==> src/rtl/tt_um_result_tx.sv <==
// tt_um_result_tx: captures accumulator results and streams them as a framed 16-bit word sequence
// Ports: clk, rst_n (async active-low); start captures ui_results/ui_param and begins a frame;
//   ui_hold stalls the current word; uo_data/uo_valid carry header then N results;
//   uo_busy is high during header/data; uo_done pulses once after the last word transfers.
module tt_um_result_tx #(
  parameter int MAX_OUT_LEN = 8,
  parameter int ACC_WIDTH = 16
) (
  input  logic                             clk,
  input  logic                             rst_n,
  input  logic                             start,
  input  logic [6:0]                       ui_param,
  input  logic [MAX_OUT_LEN*ACC_WIDTH-1:0] ui_results,
  input  logic                             ui_hold,
  output logic [15:0]                      uo_data,
  output logic                             uo_valid,
  output logic                             uo_busy,
  output logic                             uo_done
);
  localparam int CW = MAX_OUT_LEN > 1 ? $clog2(MAX_OUT_LEN) : 1;
  typedef enum logic [1:0] {IDLE, HDR, DATA, DONE} state_t;
  state_t state;
  logic [CW-1:0] cnt, last;
  logic [ACC_WIDTH-1:0] buf_q [MAX_OUT_LEN];
  logic xfer;
  assign xfer = uo_valid & ~ui_hold;
  function automatic logic [15:0] sext(input logic [ACC_WIDTH-1:0] v);
    return 16'($signed(v));
  endfunction
  always_ff @(posedge clk or negedge rst_n) begin
    if (!rst_n) begin
      state <= IDLE;
      uo_data <= '0;
      uo_valid <= 1'b0;
      uo_busy <= 1'b0;
      uo_done <= 1'b0;
      cnt <= '0;
      last <= '0;
      for (int i = 0; i < MAX_OUT_LEN; i++) buf_q[i] <= '0;
    end else begin
      case (state)
        IDLE: begin
          uo_done <= 1'b0;
          if (start) begin
            for (int i = 0; i < MAX_OUT_LEN; i++) buf_q[i] <= ui_results[i*ACC_WIDTH +: ACC_WIDTH];
            // last word index = min(out_len, MAX_OUT_LEN) - 1
            last <= (int'(ui_param[2:0]) >= MAX_OUT_LEN - 1) ? CW'(MAX_OUT_LEN - 1) : CW'(ui_param[2:0]);
            cnt <= '0;
            uo_data <= {4'h5, 5'b0, ui_param};
            uo_valid <= 1'b1;
            uo_busy <= 1'b1;
            state <= HDR;
          end
        end
        HDR: begin
          if (xfer) begin
            uo_data <= sext(buf_q[0]);
            state <= DATA;
          end
        end
        DATA: begin
          if (xfer) begin
            if (cnt == last) begin
              uo_data <= '0;
              uo_valid <= 1'b0;
              uo_busy <= 1'b0;
              uo_done <= 1'b1;
              state <= DONE;
            end else begin
              cnt <= cnt + 1'b1;
              uo_data <= sext(buf_q[cnt + 1'b1]);
            end
          end
        end
        DONE: begin
          uo_done <= 1'b0;
          state <= IDLE;
        end
        default: state <= IDLE;
      endcase
    end
  end
endmodule

==> config.mk <==
export PLATFORM = asap7
export DESIGN_NAME = tt_um_result_tx
export DESIGN_NICKNAME = d
export VERILOG_FILES = /design/src/rtl/tt_um_result_tx.sv
export SDC_FILE = /design/constraint.sdc
export NUM_CORES = 1
export LEC_CHECK = 0
export ABC_AREA = 1
export BUFFER_PORTS_ARGS = -buffer_cell BUFx2_ASAP7_75t_R
export CAP_MARGIN = 0
export CORE_ASPECT_RATIO = 1.25
export CORE_MARGIN = 1.2
export CORE_UTILIZATION = 40
export CORNER = BC
export DETAILED_ROUTE_END_ITERATION = 10
export PLACE_DENSITY = 0.68
export SLEW_MARGIN = 5
export SYNTH_ARGS = -nofsm -noshare
export SYNTH_HDL_FRONTEND = slang
export SYNTH_SLANG_ARGS = --single-unit
==> constraint.sdc <==
# times in ps, capacitances in fF
create_clock -name clk -period 270 [get_ports clk]
set_input_delay 40.5 -clock clk [delete_from_list [all_inputs] [get_ports clk]]
set_output_delay 40.5 -clock clk [all_outputs]
set_load 1 [all_outputs]
==> reports/qor.csv, run 1 <==
stage,metric,value,unit
synthesis,synth_xor_area_share,0.6964,%
synthesis,synthTopCellsByCount,"208 x NOR2x1, 154 x DFFASRHQNx1, 150 x AO21x1",
cts,cts_tree,built,
route,totalWireLength,3033,um
layout,layout-drive-gt1-share,36.17,%
sta,min_period,238.6,ps
cts,cts.sinks,154,
route,drt_iter0_markers,197,
cts,htree_levels,4,
placement,gp_congestion,0.5734,
sta,hold_viol,0,
cts,root_buffer,BUFx4,
flow_run,maxCapViolCount,0,
route,wl_per_cell,2.037,um
worst_hold_path,min_path_type,in -> reg,
sta,finalClockSkew,4.539,ps
synthesis,synthDistinctLibCells,33,
sta,tightest_slew,128.6,ps
synthesis,synth.cell_area,119.3,um^2
route,vias,9281,
setup_path,cp_cell_sequence,"INVx1, NOR2x2, NOR2x2, INVx3, AO21x1, BUFx6f, INVx2, NOR2x1, AOI21x1",
cts,ctsResizeCount,0,
synthesis,synth_area_leaders,"DFFASRHQNx1 49%, NOR2x1 15%, AO21x1 11%",
layout,ff_latch_area,58.38,um^2
sta,setup_violations,0,
floorplanning,die_x,17.85,um
cts,clk_pin_slew,15,ps
setup_path,cp_max_fo,25,
synthesis,synthArstFlopShare,100.0,%
sta,fin_crit_sh,88.36,%
layout,diodes,0,
status,status,completed,
setup_path,path_buf_inv,4,
floorplanning,rows,70,
layout,area_delta_synth_final,36.42,%
layout,multi_input_area,53.80,um^2
sta,fin_tns_setup,0,ps
grt,grt.total_usage,9.436,%
floorplanning,chipHeight,21.71,um
synthesis,ys_dominant_reg_cell,DFFASRHQNx1,
synthesis,yosys_warnings,1,
setup_path,cp.required,319,ps
synthesis,seq_area_frac_synth,48.92,%
synthesis,yosysMostFrequentCell,NOR2x1,
synthesis,ys_ff_latch,154,
synthesis,synth_area_per_cell,0.1475,um^2
floorplanning,start_util,41.03,%
cts,cts_max_path_buffers,2,
synthesis,yosys.area_share.simple,22.64,%
sta,rsz0062_at_grt,no,
setup_path,critical_path.slowest_cell,DFFASRHQNx1,
cts,numCtsBuffers,17,
synthesis,syn_inst,809,
route,final_antenna_net_count,0,
floorplanning,io_pins,158,
synthesis,synth_comb_area_leader,simple AND/OR/NAND/NOR gates,
power_and_ir_drop,ir_worst_vdd,7.951,mV
layout,final_nets,1475,
placement,hpwl,2229,um
sta,fmax,4191,MHz
grt,grt_pass1_vias,8701,
route,drc_errors,0,
floorplanning,design.die.area,387.5,um^2
cts,cts_setup_buffers,0,
setup_path,cp.arrival,287,ps
power_and_ir_drop,p_leak,75.89,nW
setup_path,cp-start-kind,register,
layout,fillers,1475,
setup_path,cpPeakStageDelay,56,ps
cts,holdBufCountCts,200,
layout,fin_util,55.97,%
setup_path,crit_type,reg -> reg,
synthesis,yosysTopAreaCell,DFFASRHQNx1,
grt,grt_start_max_net_pins,68,
synthesis,synth_top_area_share,48.92,%
route,viasPerCell,6.233,
setup_path,cp_top_family,buffers and inverters,
setup_path,path_common_cell,NOR2x2,
setup_path,setup.worst_path.end_class,register,
grt,grt-ovfl-total,0,
synthesis,synth-adder-area-share,0,%
placement,io_buffers,157,
power_and_ir_drop,power_density,31300,nW/um^2
synthesis,synth_compound_area_share,21.65,%
sta,slew_headroom,59.82,%
sta,slew_violations,0,
floorplanning,coreArea,290.9,um^2
route,first_pass_iters,4,
cts,clk_latency,65,ps
grt,grt_first_pass_wirelength,4604,um
## through the flow
| stage | total power, mW | hold slack (ps) | cells | instance area (um^2) | setup slack (ps) |
|---|---|---|---|---|---|
| after detailed placement | 4.241 | 43.00 | 1226 | 139.6 | 38.71 |
| after global routing | 5.276 | 0.004906 | 1489 | 162.8 | 21.59 |
| after floorplan | 3.878 | 23.60 | 962 | 126.0 | 74.20 |
| final | 5.096 | 0.6884 | 1489 | 162.8 | 31.42 |
| after CTS | 5.096 | 0.03372 | 1458 | 160.5 | 33.03 |
| after global placement | 4.227 | 43.74 | 1226 | 139.6 | 40.16 |
## registers in the layout (all words and copies together), names as in the netlist
register,count
last,3
state,2
uo_busy,1
cnt,3
uo_done,1
uo_data,16
buf_q,128
## layer usage
metal / global-route usage, % / routed length [um]
M7: 0 / 0
M6: 0 / 0
M5: 3.405 / 143
M4: 2.665 / 264
M3: 20.24 / 1582
M2: 19.63 / 1043
## worst paths after layout
kind / endpoint / cells past startpoint / slack [ps] / from
max in group asynchronous: buf_q[44] / 3 / 223 / rst_n
worst min-delay path: buf_q[121] / 3 / 0.7 / ui_results[9]
worst max register to register: uo_data[4] / 9 / 31 / state[1]
min in group asynchronous: buf_q[8] / 3 / 10 / rst_n
worst max-delay path: uo_data[4] / 9 / 31 / state[1]
worst min register to register: uo_busy / 1 / 45 / uo_busy
## power by group
group          switching [mW]  internal [mW]
logic                    1.37           1.12
registers               0.352           1.46
clock network           0.397          0.394
total                    2.12           2.97
## cell type report
| cell class | count | share of cell area, % |
|---|---|---|
| flip-flops and latches | 154 | 35.86 |
| multi-input cells | 538 | 33.05 |
| clock buffers | 17 | 2.069 |
| tie cells | 154 | 4.138 |
| inverters | 63 | 1.782 |
| repair buffers | 408 | 18.74 |
| clock inverters | 15 | 1.854 |
| well taps | 140 | 2.508 |
## logic make-up (layout without fill, tap and decap cells)
| group | Yosys count | after routing |
|---|---|---|
| buffers and inverters | 116 | 503 |
| DFF | 154 | 154 |
| and+or+nand+nor | 279 | 279 |
| other | 1 | 154 |
| AOI/OAI and AO/OA | 254 | 254 |
| xor gates and xnor gates | 5 | 5 |
## layout by cell type (no fill, tap or decap), drive strengths merged
cell type / instances
OR2: 4
DFFASRHQN: 154
NAND2: 18
TIEHI: 154
AOI22: 11
AND3: 6
NOR2: 212
AOI21: 23
OA22: 8
NAND3: 29
OA211: 1
AND2: 4
XOR2: 2
OAI22: 6
NOR3: 2
AO21: 150
AO22: 6
XNOR2: 3
OR3: 4
OA21: 16
INV: 71
CKINVDC: 7
AO32: 1
BUF: 425
OAI21: 32
## worst reg2reg max path, stage delays in order, from the launching register on
cell         delay [ps]
DFFASRHQNx1          56
INVx1                22
NOR2x2               20
NOR2x2               18
INVx3                11
AO21x1               19
BUFx6f               22
INVx2                30
NOR2x1               17
AOI21x1               9
(Power assumes the default switching activity.)
==> run 2: changes to the inputs <==
- CORE_UTILIZATION: 40 -> 26
- PLACE_DENSITY: 0.68 -> 0.51
==> run 2 against run 1 <==
- non-clock buffer count is 87 lower
- clock skew grew 1.7 ps
- highest routed layer unchanged
- final cell count shrank 3.5%
- setup slack better by 11 ps
- largest power group unchanged
==> reports/qor.csv, run 2 (synthesized netlist as in run 1, its figures left out) <==
stage,metric,value,unit,change
status,status,completed,,
grt,grt_first_pass_wirelength,4946,um,+7.4%
setup_path,crit_type,reg -> reg,,
sta,setup_violations,0,,unchanged
layout,reg_top3,"buf_q x128, uo_data x16",,
worst_hold_path,min_path_type,in -> async,,
cts,cts.sinks,154,,unchanged
sta,rsz0062_at_grt,no,,
layout,layout-drive-gt1-share,31.72,%,-4.5 points
placement,io_buffers,157,,unchanged
setup_path,critical_path.slowest_cell,DFFASRHQNx1,,
grt,grt.total_usage,7.215,%,-2.2 points
sta,tightest_slew,244.0,ps,+115.4 ps
grt,grt-ovfl-total,0,,unchanged
layout,top_register,buf_q,,
route,drt_iter0_markers,236,,+20%
setup_path,reg2reg_from,state[1],,
setup_path,cp.required,312,ps,-7 ps
layout,stdcell_count,1437,,-3.5%
route,wl_per_cell,2.312,um,+13%
power_and_ir_drop,p_leak,74.76,nW,-1.5%
route,viasPerCell,6.129,,-1.7%
floorplanning,chipHeight,26.35,um,+21%
power_and_ir_drop,power_density,34090,nW/um^2,+8.9%
sta,fin_crit_sh,84.46,%,-3.9 points
layout,final_nets,1388,,-5.9%
setup_path,path_common_cell,NOR2x2,,
cts,cts_max_path_buffers,2,,unchanged
sta,min_period,228.0,ps,-10.55 ps
setup_path,setup.worst_path.end_class,register,,
sta,finalClockSkew,6.207,ps,+1.668 ps
sta,fin_tns_setup,0,ps,unchanged
layout,fin_area,158.4,um^2,-2.7%
placement,placedInstanceArea,140.8,um^2,+0.90%
layout,fin_util,34.86,%,-21 points
setup_path,cp-start-kind,register,,
floorplanning,coreArea,454.2,um^2,+56%
cts,numCtsBuffers,17,,unchanged
cts,htree_levels,4,,unchanged
route,final_antenna_net_count,0,,unchanged
sta,hold_viol,0,,unchanged
floorplanning,io_pins,158,,unchanged
floorplanning,die_x,21.56,um,+21%
power_and_ir_drop,ir_worst_vdd,12.98,mV,+63%
route,vias,8807,,-5.1%
sta,slew_headroom,23.76,%,-36 points
cts,root_buffer,BUFx8,,
route,totalWireLength,3322,um,+9.5%
grt,grt_pass1_vias,8468,,-2.7%
floorplanning,design.die.area,568.2,um^2,+47%
setup_path,cpPeakStageDelay,54,ps,-2 ps
setup_path,cp_cell_sequence,"INVx1, NOR2x2, NOR2x2, INVx3, AO21x1, BUFx3, OA21x2, AOI21x1",,
setup_path,r2r_slack,42,ps,+11 ps
layout,final_common_cell,BUFx2,,
setup_path,cp.arrival,270,ps,-18 ps
cts,ctsResizeCount,0,,unchanged
route,first_pass_iters,3,,-1
setup_path,r2r_cells,8,,-1
sta,slew_violations,0,,unchanged
sta,fmax,4385,MHz,+4.6%
flow_run,maxCapViolCount,0,,unchanged
setup_path,r2r-end,uo_data[8],,
layout,largest_reg_flops,128,,unchanged
floorplanning,rows,88,,+26%
placement,gp_congestion,0.5650,,-1.5%
route,drc_errors,0,,unchanged
layout,final_cell_mix,"300 x BUFx2, 208 x NOR2x1, 154 x DFFASRHQNx1, 154 x TIEHIx1, 150 x AO21x1",,
sta,whs,1.732,ps,+1.044 ps
floorplanning,start_util,26.27,%,-15 points
layout,diodes,0,,unchanged
layout,area_delta_synth_final,32.69,%,
placement,place_inst,1265,,+3.2%
cts,clk_latency,61,ps,-4 ps
grt,grt_start_max_net_pins,73,,+7.4%
placement,hpwl,2581,um,+16%
setup_path,cp_max_fo,18,,-28%
cts,cts_tree,built,,
cts,clk_pin_slew,10,ps,-5 ps
==> run 2: cell types whose count changed in the layout (fill, tap and decap cells not counted), sizes merged <==
cell,previous run,this run
INV,71,67
BUF,425,348
CKINVDC,7,0
==> run 2: area by class of cell <==
cell class	count	area, um^2
Clock buffer	27	6.926
Timing Repair Buffer	321	24.16
Tie cell	154	6.736
Clock inverter	4	0.3208
Inverter	63	2.901
Sequential cell	154	58.38
Multi-Input combinational cell	538	53.80
Fill cell	2243	295.8
Tap cell	176	5.132
==> run 2: report_power, final <==
| group | leakage, nW | switching [mW] | total (mW) | internal [mW] |
|---|---|---|---|---|
| sequential | 17.7 | 0.371 | 1.84 | 1.47 |
| clock | 7.02 | 0.379 | 1.11 | 0.727 |
| combinational | 50.0 | 1.36 | 2.45 | 1.09 |
| total | 74.8 | 2.11 | 5.40 | 3.29 |
==> run 2: stage by stage <==
step | setup slack (ps) | power, mW
finish | 41.97 | 5.398
global route | 32.91 | 5.598
CTS | 44.83 | 5.435
detailed placement | 49.81 | 4.273
global placement | 53.51 | 4.269
floorplan | 74.20 | 3.878
==> run 2: worst max-delay path by stage <==
stage / start / endpoint / slack, ps / cells past startpoint
after detailed placement: state[1] / uo_data[13] / 50 / 8
after CTS: state[1] / uo_data[8] / 45 / 8
final: state[1] / uo_data[8] / 42 / 8
after floorplan: state[1] / uo_data[13] / 74 / 9
after global routing: cnt[0] / uo_data[11] / 33 / 7
after global placement: state[1] / uo_data[8] / 54 / 8
==> run 2: critical path: cells and delay by family, from the launching register on <==
family	cells	cell delay, ps
AO/OA/AOI/OAI	3	53
buffers and inverters	3	61
flip-flops	1	54
AND/OR/NAND/NOR	2	37
==> run 2: layer usage <==
| metal | up-vias | routed length [um] | global-route usage [%] |
|---|---|---|---|
| M2 | 4966 | 1284 | 15.45 |
| M6 | 0 | 0 | 0 |
| M4 | 108 | 177 | 1.786 |
| M7 | - | 0 | 0 |
| M3 | 362 | 1716 | 15.23 |
| M1 | 3371 | - | - |
| M5 | 0 | 143 | 2.649 |
==> run 2: what timing repair did <==
item	4_1_cts	5_1_grt
endpoints found under the hold margin	146	0
setup buffers	0	0
hold buffers	141	0
==> run 3: changes to the inputs <==
- ABC_AREA: 1 -> 0
- clock period: 270 -> 210 ps (I/O delays scaled with it)
==> run 3 against run 2 <==
- clock skew is 0.16 ps lower
- count of clock-buffer cells in the layout is 2 lower
- via count is 5.5% higher
- clock power grew 26%
- setup slack got worse by 35 ps
- core utilization grew 3.6 points
- worst hold slack improved by 3.9 ps
- critical path type unchanged
==> reports/qor.csv, run 3 <==
stage,metric,value,unit,change
sta,setup_violations,0,,unchanged
route,vias,9294,,+5.5%
synthesis,ys_ff_latch,154,,unchanged
synthesis,synth.cell_area,112.5,um^2,-5.7%
synthesis,synth_area_leaders,"DFFASRHQNx1 52%, AO21x1 13%, NOR2x1 9.9%",,
floorplanning,die_x,21.01,um,-2.6%
floorplanning,chipHeight,25.66,um,-2.6%
setup_path,cp.required,262,ps,-49 ps
cts,clk_pin_slew,10,ps,about the same
setup_path,reg2reg_from,cnt[0],,
sta,fin_crit_sh,96.61,%,+12 points
flow_run,maxCapViolCount,0,,unchanged
status,status,completed,,
synthesis,yosysTopAreaCell,DFFASRHQNx1,,
synthesis,yosys_warnings,1,,unchanged
power_and_ir_drop,p_leak,81.19,nW,+8.6%
worst_hold_path,min_path_type,in -> reg,,
placement,gp_congestion,0.5710,,+1.1%
layout,diodes,0,,unchanged
sta,slew_headroom,73.23,%,+49 points
cts,cts_max_path_buffers,2,,unchanged
layout,final_nets,1468,,+5.8%
placement,placedInstanceArea,135.8,um^2,-3.6%
layout,final_cell_mix,"433 x BUFx2, 161 x AO21x1, 154 x DFFASRHQNx1, 154 x TIEHIx1, 127 x NOR2x1",,
power_and_ir_drop,power_density,41140,nW/um^2,+21%
layout,reg_top3,"buf_q x128, uo_data x16",,
floorplanning,rows,85,,-3.4%
worst_hold_path,hold_path_depth,3,,
route,first_pass_iters,4,,+1
synthesis,ys_dominant_reg_cell,DFFASRHQNx1,,
route,drc_errors,0,,unchanged
cts,root_buffer,BUFx8,,
setup_path,cp.arrival,255,ps,-15 ps
floorplanning,coreArea,425.1,um^2,-6.4%
sta,slew_violations,0,,unchanged
grt,grt.total_usage,7.428,%,+0.21 points
synthesis,synth_area_per_cell,0.1540,um^2,+4.4%
power_and_ir_drop,ir_worst_vdd,13.20,mV,+1.7%
layout,fin_area,163.7,um^2,+3.4%
grt,grt_pass1_vias,8723,,+3.0%
setup_path,r2r_slack,7,ps,-35 ps
synthesis,yosysMostFrequentCell,AO21x1,,
placement,io_buffers,157,,unchanged
route,totalWireLength,3298,um,-0.72%
cts,cts_tree,built,,
sta,fin_tns_setup,0,ps,unchanged
sta,finalClockSkew,6.043,ps,-0.1637 ps
route,drt_iter0_markers,201,,-15%
sta,hold_viol,0,,unchanged
grt,grt-ovfl-total,0,,unchanged
setup_path,cp-start-kind,register,,
layout,area_delta_synth_final,45.43,%,
layout,final_common_cell,BUFx2,,
layout,top_register,buf_q,,
route,viasPerCell,6.155,,+0.43%
setup_path,setup.worst_path.end_class,register,,
synthesis,synthDistinctLibCells,34,,+3.0%
floorplanning,start_util,26.48,%,+0.20 points
floorplanning,io_pins,158,,unchanged
cts,numCtsBuffers,17,,unchanged
sta,tightest_slew,85.66,ps,-158.3 ps
cts,clk_latency,62,ps,about the same
sta,rsz0062_at_grt,no,,
setup_path,cp_max_fo,12,,-6
floorplanning,design.die.area,539.1,um^2,-5.1%
setup_path,crit_type,reg -> reg,,
sta,min_period,202.9,ps,-25.14 ps
synthesis,synthTopCellsByCount,"161 x AO21x1, 154 x DFFASRHQNx1, 128 x NOR2x1",,
setup_path,cp_cell_sequence,"BUFx6f, INVx1, BUFx3, OA211x2, OR3x1, OA31x2, AO221x1",,
worst_hold_path,min_to,state[1],,
sta,fmax,4929,MHz,+12%
synthesis,seq_area_frac_synth,51.87,%,+3.0 points
synthesis,synth_top_area_share,51.87,%,+3.0 points
setup_path,cpPeakStageDelay,45,ps,-9 ps
setup_path,critical_path.slowest_cell,DFFASRHQNx1,,
cts,cts.sinks,154,,unchanged
cts,htree_levels,4,,unchanged
placement,hpwl,2522,um,-2.3%
layout,layout-drive-gt1-share,45.75,%,+14 points
grt,grt_start_max_net_pins,43,,-41%
synthesis,syn_inst,731,,-9.6%
layout,largest_reg_flops,128,,unchanged
grt,grt_first_pass_wirelength,4927,um,-0.38%
synthesis,synthArstFlopShare,100.0,%,unchanged
setup_path,r2r-end,uo_data[2],,
setup_path,r2r_cells,7,,-1
route,wl_per_cell,2.184,um,-5.5%
worst_hold_path,min_from,ui_hold,,
route,final_antenna_net_count,0,,unchanged
[run 3: changes by cell type in the layout (fill, tap and decap cells not counted), moves of 13 or more]
cell	previous run	this run
AND2x2	4	28
NOR2x1	208	127
BUFx2	300	433
BUFx3	17	33
INVx1	58	39
OA222x2	0	13
AND3x1	5	19
NAND3x1	29	0
OAI21x1	32	6
OA211x2	1	22
AOI21x1	23	8
[run 3: worst max-delay path: cells and delay by family, from the launching register on]
kind | cells | cell delay, ps
buffers and inverters | 3 | 58
DFF | 1 | 45
and+or+nand+nor | 1 | 21
AOI/OAI and AO/OA | 3 | 69
[run 3: worst max-delay path by stage]
stage,endpoint,from,slack (ps)
floorplan,uo_data[14],cnt[0],16
global placement,uo_data[5],cnt[1],10
detailed placement,uo_data[5],cnt[1],8
CTS,uo_data[6],cnt[1],0.4
global route,uo_data[2],cnt[0],0.9
finish,uo_data[2],cnt[0],7
[run 3: routing by layer]
| layer | GRT usage, % | routed length [um] |
|---|---|---|
| M4 | 1.876 | 210 |
| M2 | 17.63 | 1376 |
| M7 | 0 | 0 |
| M3 | 14.44 | 1595 |
| M5 | 2.469 | 115 |
| M6 | 0 | 0 |
[run 3: through the flow]
stage | util (%) | setup WS (ps) | instances | hold WS (ps) | total power [mW]
floorplan | - | 15.51 | 884 | 14.60 | 4.554
global placement | 31.95 | 10.22 | 1201 | 40.62 | 5.101
detailed placement | 31.95 | 7.646 | 1201 | 40.81 | 5.102
CTS | 37.88 | 0.3743 | 1478 | -11.56 | 6.716
global route | 38.50 | 0.9077 | 1510 | 3.826 | 6.961
finish | 38.50 | 7.111 | 1510 | 5.675 | 6.734
[run 3: what timing repair did]
item	CTS	global route
cloned	0	1
hold buffers	247	28
hold endpoints to repair	157	22
setup endpoints to repair	1	9
resized for setup	1	3
setup buffers	0	3
[run 3: layout make-up]
class                           count  area (um^2)
Tap cell                          170        4.957
Clock buffer                       25        6.780
Clock inverter                      5       0.3645
Sequential cell                   154        58.38
Inverter                           40        1.764
Tie cell                          154        6.736
Fill cell                        2113        261.4
Timing Repair Buffer              480        36.68
Multi-Input combinational cell    482        48.01
[run 3: kinds of logic after synthesis]
family                    after synthesis  synth area share, %
AOI/OAI and AO/OA                     264                24.96
and+or+nand+nor                       214                16.87
DFF                                   154                51.87
buffers and inverters                  94                5.687
xor gates and xnor gates                4               0.5700
other                                   1              0.03887
[run 3: power breakdown]
group          switching [mW]  internal (mW)  total [mW]
Clock                   0.480          0.924        1.40
Combinational            1.39           1.59        2.97
Sequential              0.480           1.88        2.36
